[src/rtl/p2m_pack_indication_deser.sv]
// p2m_pack_indication_deser
//   Receive side of the PackIndication method-to-pipe packer. Collects
//   32-bit beats from a PipeIn-style enq stream, checks the header, rebuilds
//   one heard() call and offers it on a PackIndication client port.
//   Messages whose header does not match are skipped in full and counted
//   in a saturating error counter.
//
// Ports
//   CLK                in   clock, all logic on rising edge
//   nRST               in   synchronous reset, active-high
//   pipe_enq__ENA      in   beat valid
//   pipe_enq_v         in   beat data [31:0]
//   pipe_enq__RDY      out  beat may be accepted (decoded from state only)
//   heard__ENA         out  call valid
//   heard_v            out  payload word [31:0]
//   heard_write_count  out  write count [15:0]
//   heard_read_count   out  read count [15:0]
//   heard_seqno        out  sequence number [31:0]
//   heard__RDY         in   sink accepts call
//   err_count          out  dropped-message count [ERR_W-1:0], saturating
//
// State | meaning
// ------+-------------------------------------------------------------
// HDR   | waiting for a header beat
// PAY   | collecting payload beats of an accepted message
// DELIV | call presented on heard port, input stalled
// DROP  | swallowing the remaining beats of a rejected message

module p2m_pack_indication_deser #(
  parameter logic [15:0] METHOD_ID = 16'd3,
  parameter logic [15:0] MSG_BEATS = 16'd5,
  parameter int          ERR_W     = 8
) (
  input  logic             CLK,
  input  logic             nRST,
  input  logic             pipe_enq__ENA,
  input  logic [31:0]      pipe_enq_v,
  output logic             pipe_enq__RDY,
  output logic             heard__ENA,
  output logic [31:0]      heard_v,
  output logic [15:0]      heard_write_count,
  output logic [15:0]      heard_read_count,
  output logic [31:0]      heard_seqno,
  input  logic             heard__RDY,
  output logic [ERR_W-1:0] err_count
);

  typedef enum logic [1:0] {
    HDR   = 2'd0,
    PAY   = 2'd1,
    DELIV = 2'd2,
    DROP  = 2'd3
  } state_t;

  localparam logic [ERR_W-1:0] ERR_ONE = {{(ERR_W-1){1'b0}}, 1'b1};

  state_t           state_q, state_d;
  logic [15:0]      beat_cnt_q, beat_cnt_d;
  logic [15:0]      remaining_q, remaining_d;
  logic [ERR_W-1:0] err_count_q, err_count_d;
  logic [31:0]      v_q, v_d;
  logic [15:0]      wc_q, wc_d;
  logic [15:0]      rc_q, rc_d;
  logic [31:0]      seqno_q, seqno_d;

  logic             rdy;
  logic             accept;
  logic [15:0]      hdr_len;
  logic [15:0]      hdr_id;
  logic [ERR_W-1:0] err_inc;

  assign hdr_len = pipe_enq_v[31:16];
  assign hdr_id  = pipe_enq_v[15:0];

  // Saturate instead of wrapping so a flood of bad headers stays visible.
  assign err_inc = (err_count_q == {ERR_W{1'b1}}) ? err_count_q : err_count_q + ERR_ONE;

  always_comb begin
    state_d     = state_q;
    beat_cnt_d  = beat_cnt_q;
    remaining_d = remaining_q;
    err_count_d = err_count_q;
    v_d         = v_q;
    wc_d        = wc_q;
    rc_d        = rc_q;
    seqno_d     = seqno_q;

    // Ready depends on state alone, so heard__RDY never reaches pipe_enq__RDY.
    rdy    = (state_q != DELIV);
    accept = pipe_enq__ENA & rdy;

    unique case (state_q)
      HDR: begin
        if (accept) begin
          if (hdr_id == METHOD_ID && hdr_len == MSG_BEATS) begin
            state_d    = PAY;
            beat_cnt_d = 16'd1;
          end else if (hdr_len <= 16'd1) begin
            // Header-only message: nothing left to skip.
            err_count_d = err_inc;
          end else begin
            state_d     = DROP;
            remaining_d = hdr_len - 16'd1;
            err_count_d = err_inc;
          end
        end
      end

      PAY: begin
        if (accept) begin
          case (beat_cnt_q)
            16'd1: v_d = pipe_enq_v;
            16'd2: begin
              wc_d = pipe_enq_v[31:16];
              rc_d = pipe_enq_v[15:0];
            end
            16'd3: seqno_d = pipe_enq_v;
            default: ;
          endcase
          beat_cnt_d = beat_cnt_q + 16'd1;
          if (beat_cnt_q == MSG_BEATS - 16'd1) begin
            state_d = DELIV;
          end
        end
      end

      DELIV: begin
        if (heard__RDY) begin
          state_d = HDR;
        end
      end

      DROP: begin
        if (accept) begin
          remaining_d = remaining_q - 16'd1;
          if (remaining_q == 16'd1) begin
            state_d = HDR;
          end
        end
      end

      default: state_d = HDR;
    endcase
  end

  always_ff @(posedge CLK) begin
    if (nRST) begin
      state_q     <= HDR;
      beat_cnt_q  <= 16'd0;
      remaining_q <= 16'd0;
      err_count_q <= '0;
      v_q         <= 32'd0;
      wc_q        <= 16'd0;
      rc_q        <= 16'd0;
      seqno_q     <= 32'd0;
    end else begin
      state_q     <= state_d;
      beat_cnt_q  <= beat_cnt_d;
      remaining_q <= remaining_d;
      err_count_q <= err_count_d;
      v_q         <= v_d;
      wc_q        <= wc_d;
      rc_q        <= rc_d;
      seqno_q     <= seqno_d;
    end
  end

  assign pipe_enq__RDY     = rdy;
  assign heard__ENA        = (state_q == DELIV);
  assign heard_v           = v_q;
  assign heard_write_count = wc_q;
  assign heard_read_count  = rc_q;
  assign heard_seqno       = seqno_q;
  assign err_count         = err_count_q;

endmodule

[config.mk]
export PLATFORM = asap7
export DESIGN_NAME = p2m_pack_indication_deser
export DESIGN_NICKNAME = d
export VERILOG_FILES = /design/src/rtl/p2m_pack_indication_deser.sv
export SDC_FILE = /design/constraint.sdc
export NUM_CORES = 1
export LEC_CHECK = 0
export BUFFER_PORTS_ARGS = -buffer_cell BUFx2_ASAP7_75t_R
export CAP_MARGIN = 20
export CORE_MARGIN = 2
export CORE_UTILIZATION = 35
export CORNER = BC
export CTS_CLUSTER_SIZE = 20
export DETAILED_ROUTE_END_ITERATION = 6
export GPL_ROUTABILITY_DRIVEN = 0
export PLACE_DENSITY = 0.66
export SLEW_MARGIN = 40
export SYNTH_ARGS = -nofsm -noshare
export SYNTH_HDL_FRONTEND = slang
export SYNTH_SLANG_ARGS = --single-unit
[constraint.sdc]
# times in ps, capacitances in fF
create_clock -name CLK -period 275 [get_ports CLK]
set_input_delay 13.75 -clock CLK [delete_from_list [all_inputs] [get_ports CLK]]
set_output_delay 13.75 -clock CLK [all_outputs]
set_load 1 [all_outputs]
==> impl_metrics.ini <==
[drt]
drc = 0
wl_m2_um = 1050
initialDrtViolationCount = 230
via_count = 8042
vias_per_cell = 7.17
wl_per_cell_um = 2.31
ant_nets = 0
dr.pass1.iters = 4
wl_m3_um = 1140
route.m4.wl_um = 302
drt_wl_total_um = 2590

[setup_path]
worstPathCellList = AND4x1 > AND4x1 > AND5x2 > BUFx3 > AO21x1 > OA211x2 > BUFx2
critPathLaunch = beat_cnt_q[7]
critPathCaptureType = flop
critPathSlowestCell = DFFHQNx1
worst-path-max-fanout = 35
max_stage_delay_ps = 50
rr_startpoint = beat_cnt_q[7]
cp_num_buf_inv = 2
crit_end = heard_v[4]
rrSetupSlack_ps = 28
required_ps = 331
r2r-end = heard_v[4]
critPathMostFrequentCell = AND4x1
cp.depth = 7
cp-start-kind = flop
crit_type = reg -> reg
rr_worst_depth = 7
crit_family = simple AND/OR/NAND/NOR gates
cp.arrival_ps = 303

[floorplanning]
die_area_um2 = 420
rows = 60
pin_count = 142
start_util_pct = 35.8
core_area_um2 = 266
dieHeight_um = 20.5
die_w_um = 20.5

[synthesis]
syn_avg_cell_area_um2 = 0.126
synthArstFlopShare_pct = 0
ys_warn_count = 1
ys.flop_type = DFFHQNx1
ys_types = 35
netlist_instances = 755
ys_ff_latch = 138
syn-num-nets = 791
seq_area_frac_synth_pct = 42.2
netlist_area_um2 = 95.3

[sta]
tns_ps = 0
rsz0062_at_grt = no
period_minus_slack_ps = 247
post-route-period-util_pct = 89.8
setup_viol = 0
skew_ps = 4.62
fmax_mhz = 4050
drv_slew = 0
tightest_slew_ps = 79.8
relSlewSlack_pct = 75.1
hold_violations = 0

[clock_tree]
h-tree-depth = 4
cts.sinks = 138
clkTransAtPathRegs_ps = 13
cts_made_buffers = 17
cts_tree = done
insertion_delay_ps = 64
cts_max_path_buffers = 2
cts_setup_buffers = 0
clockRootBuffer = BUFx4

[layout]
layout.nets = 1025
fillCellCount = 1288
drive_above_1_share_pct = 46.1
n_antenna_cell = 0
multiInputGateArea_um2 = 45.4
syn2layout_area_growth_pct = 27.5
register_area_um2 = 40.2

[global_routing]
grt_pass1_vias = 7056
grt_max_degree = 38
track_usage_pct = 7.25
grt_pass1_wl_um = 3890
grt_overflow_total = 0

[job]
drv_cap = 0

[placement]
numPortBuffers = 141
hpwl_um = 1730

[power_and_ir_drop]
vdd_drop_max_v = 0.00734
power_leakage_nw = 83.4
power.total_mw = 2.02
power_density_mw_per_mm2 = 16600

[worst_hold_path]
hold_path_class = in -> reg

[status]
outcome = completed
-- sequential cells by signal, summed over array words and instances (netlist names) --
register           count
heard_read_count      16
heard_write_count     16
remaining_q           16
beat_cnt_q            16
err_count              8
heard_v               32
state_q                2
heard_seqno           32
-- Yosys cell counts, drive strengths merged (8+ instances only) --
library cell    n  area [µm²]
NAND2          23        2.01
AND2           16        1.40
AO32            8       0.933
OR4            14        1.44
OA21            9       0.919
NOR2           13        1.14
AO21          117        10.2
INV           123        5.39
AOI21          10        1.17
OR3            24        2.10
AND3           22        1.94
BUF            55        4.27
OR2            10       0.875
OAI21          20        2.33
DFFHQN        138        40.2
AND4           17        1.75
OA211         104        12.1
-- area by class of cell --
cell class / instances / area share, %
inverter: 123 / 4.45
multi-input combinational: 439 / 37.3
sequential: 138 / 33.1
timing repair buffer: 270 / 16.5
clock inverter: 12 / 1.81
clock buffer: 20 / 3.85
tap: 120 / 2.88
-- per-stage QoR --
| step | cell area, µm² | setup slack (ps) | utilization, % | hold slack, ps | cells |
|---|---|---|---|---|---|
| 2_1_floorplan | 95.3 | 46.7 | - | 24.8 | 755 |
| 3_5_place_dp | 107 | 30.3 | 40.1 | 40.0 | 981 |
| 6_report | 121 | 28.0 | 45.7 | 2.74 | 1122 |
| 5_1_grt | 121 | 18.7 | 45.7 | 0.648 | 1122 |
| 4_1_cts | 121 | 31.2 | 45.6 | 0.0486 | 1120 |
| 3_3_place_gp | 107 | 32.3 | 40.1 | 40.2 | 981 |
-- worst register-to-register path: stages (launching register included) --
cell and delay, ps:
DFFHQNx1 50, AND4x1 27, AND4x1 24, AND5x2 38, BUFx3 38, AO21x1 30, OA211x2 19, BUFx2 13
-- cells in the final DEF (no fill, tap or decap), drive strengths merged, types with 7 or more instances in the layout --
cell / synthesis / final
OA21: 9 / 9
AO21: 117 / 117
AND2: 16 / 16
AOI21: 10 / 10
OA211: 104 / 104
BUF: 55 / 290
AND4: 17 / 17
XNOR2: 7 / 7
OR2: 10 / 10
AND3: 22 / 22
INV: 123 / 131
AO32: 8 / 8
OAI21: 20 / 20
OR3: 24 / 24
OR4: 14 / 14
DFFHQN: 138 / 138
NAND2: 23 / 23
NOR2: 13 / 13
-- layer usage --
metal	track usage (%)	vias to the layer above	part of all wire [%]
M1	-	3114	-
M2	17.6	4334	40
M3	13.2	505	44
M4	2.91	89	12
M5	1.88	0	3.6
M6	0	0	0
M7	0	-	0
-- repair_timing --
| action | CTS | global route |
|---|---|---|
| endpoints found under the hold margin | 113 | 5 |
| gates resized for setup | 0 | 0 |
| hold buffers | 107 | 2 |
-- report_power, final --
part | internal (mW) | switching [mW]
combinational | 0.136 | 0.166
clock | 0.527 | 0.384
sequential | 0.790 | 0.0182
total | 1.45 | 0.568
-- cells by family (layout without fill, tap and decap cells) --
family	count (synthesis)	count (layout)	synth area share (%)
AO/OA/AOI/OAI	277	277	30.7
XOR/XNOR	13	13	2.22
buffers and inverters	178	425	10.1
flip-flops	138	138	42.2
AND/OR/NAND/NOR	149	149	14.7
-- worst min-delay path by stage --
stage	startpoint	to	slack (ps)	cells after the start
global placement	pipe_enq_v[12]	heard_read_count[12]	40	2
floorplan	pipe_enq_v[0]	heard_read_count[0]	25	1
finish	pipe_enq_v[31]	remaining_q[15]	3	5
detailed placement	pipe_enq_v[13]	heard_read_count[13]	40	2
CTS	pipe_enq_v[24]	heard_seqno[24]	0.05	4
global route	pipe_enq_v[26]	heard_seqno[26]	0.6	4
Note: power is estimated with default switching activity, not from simulation.
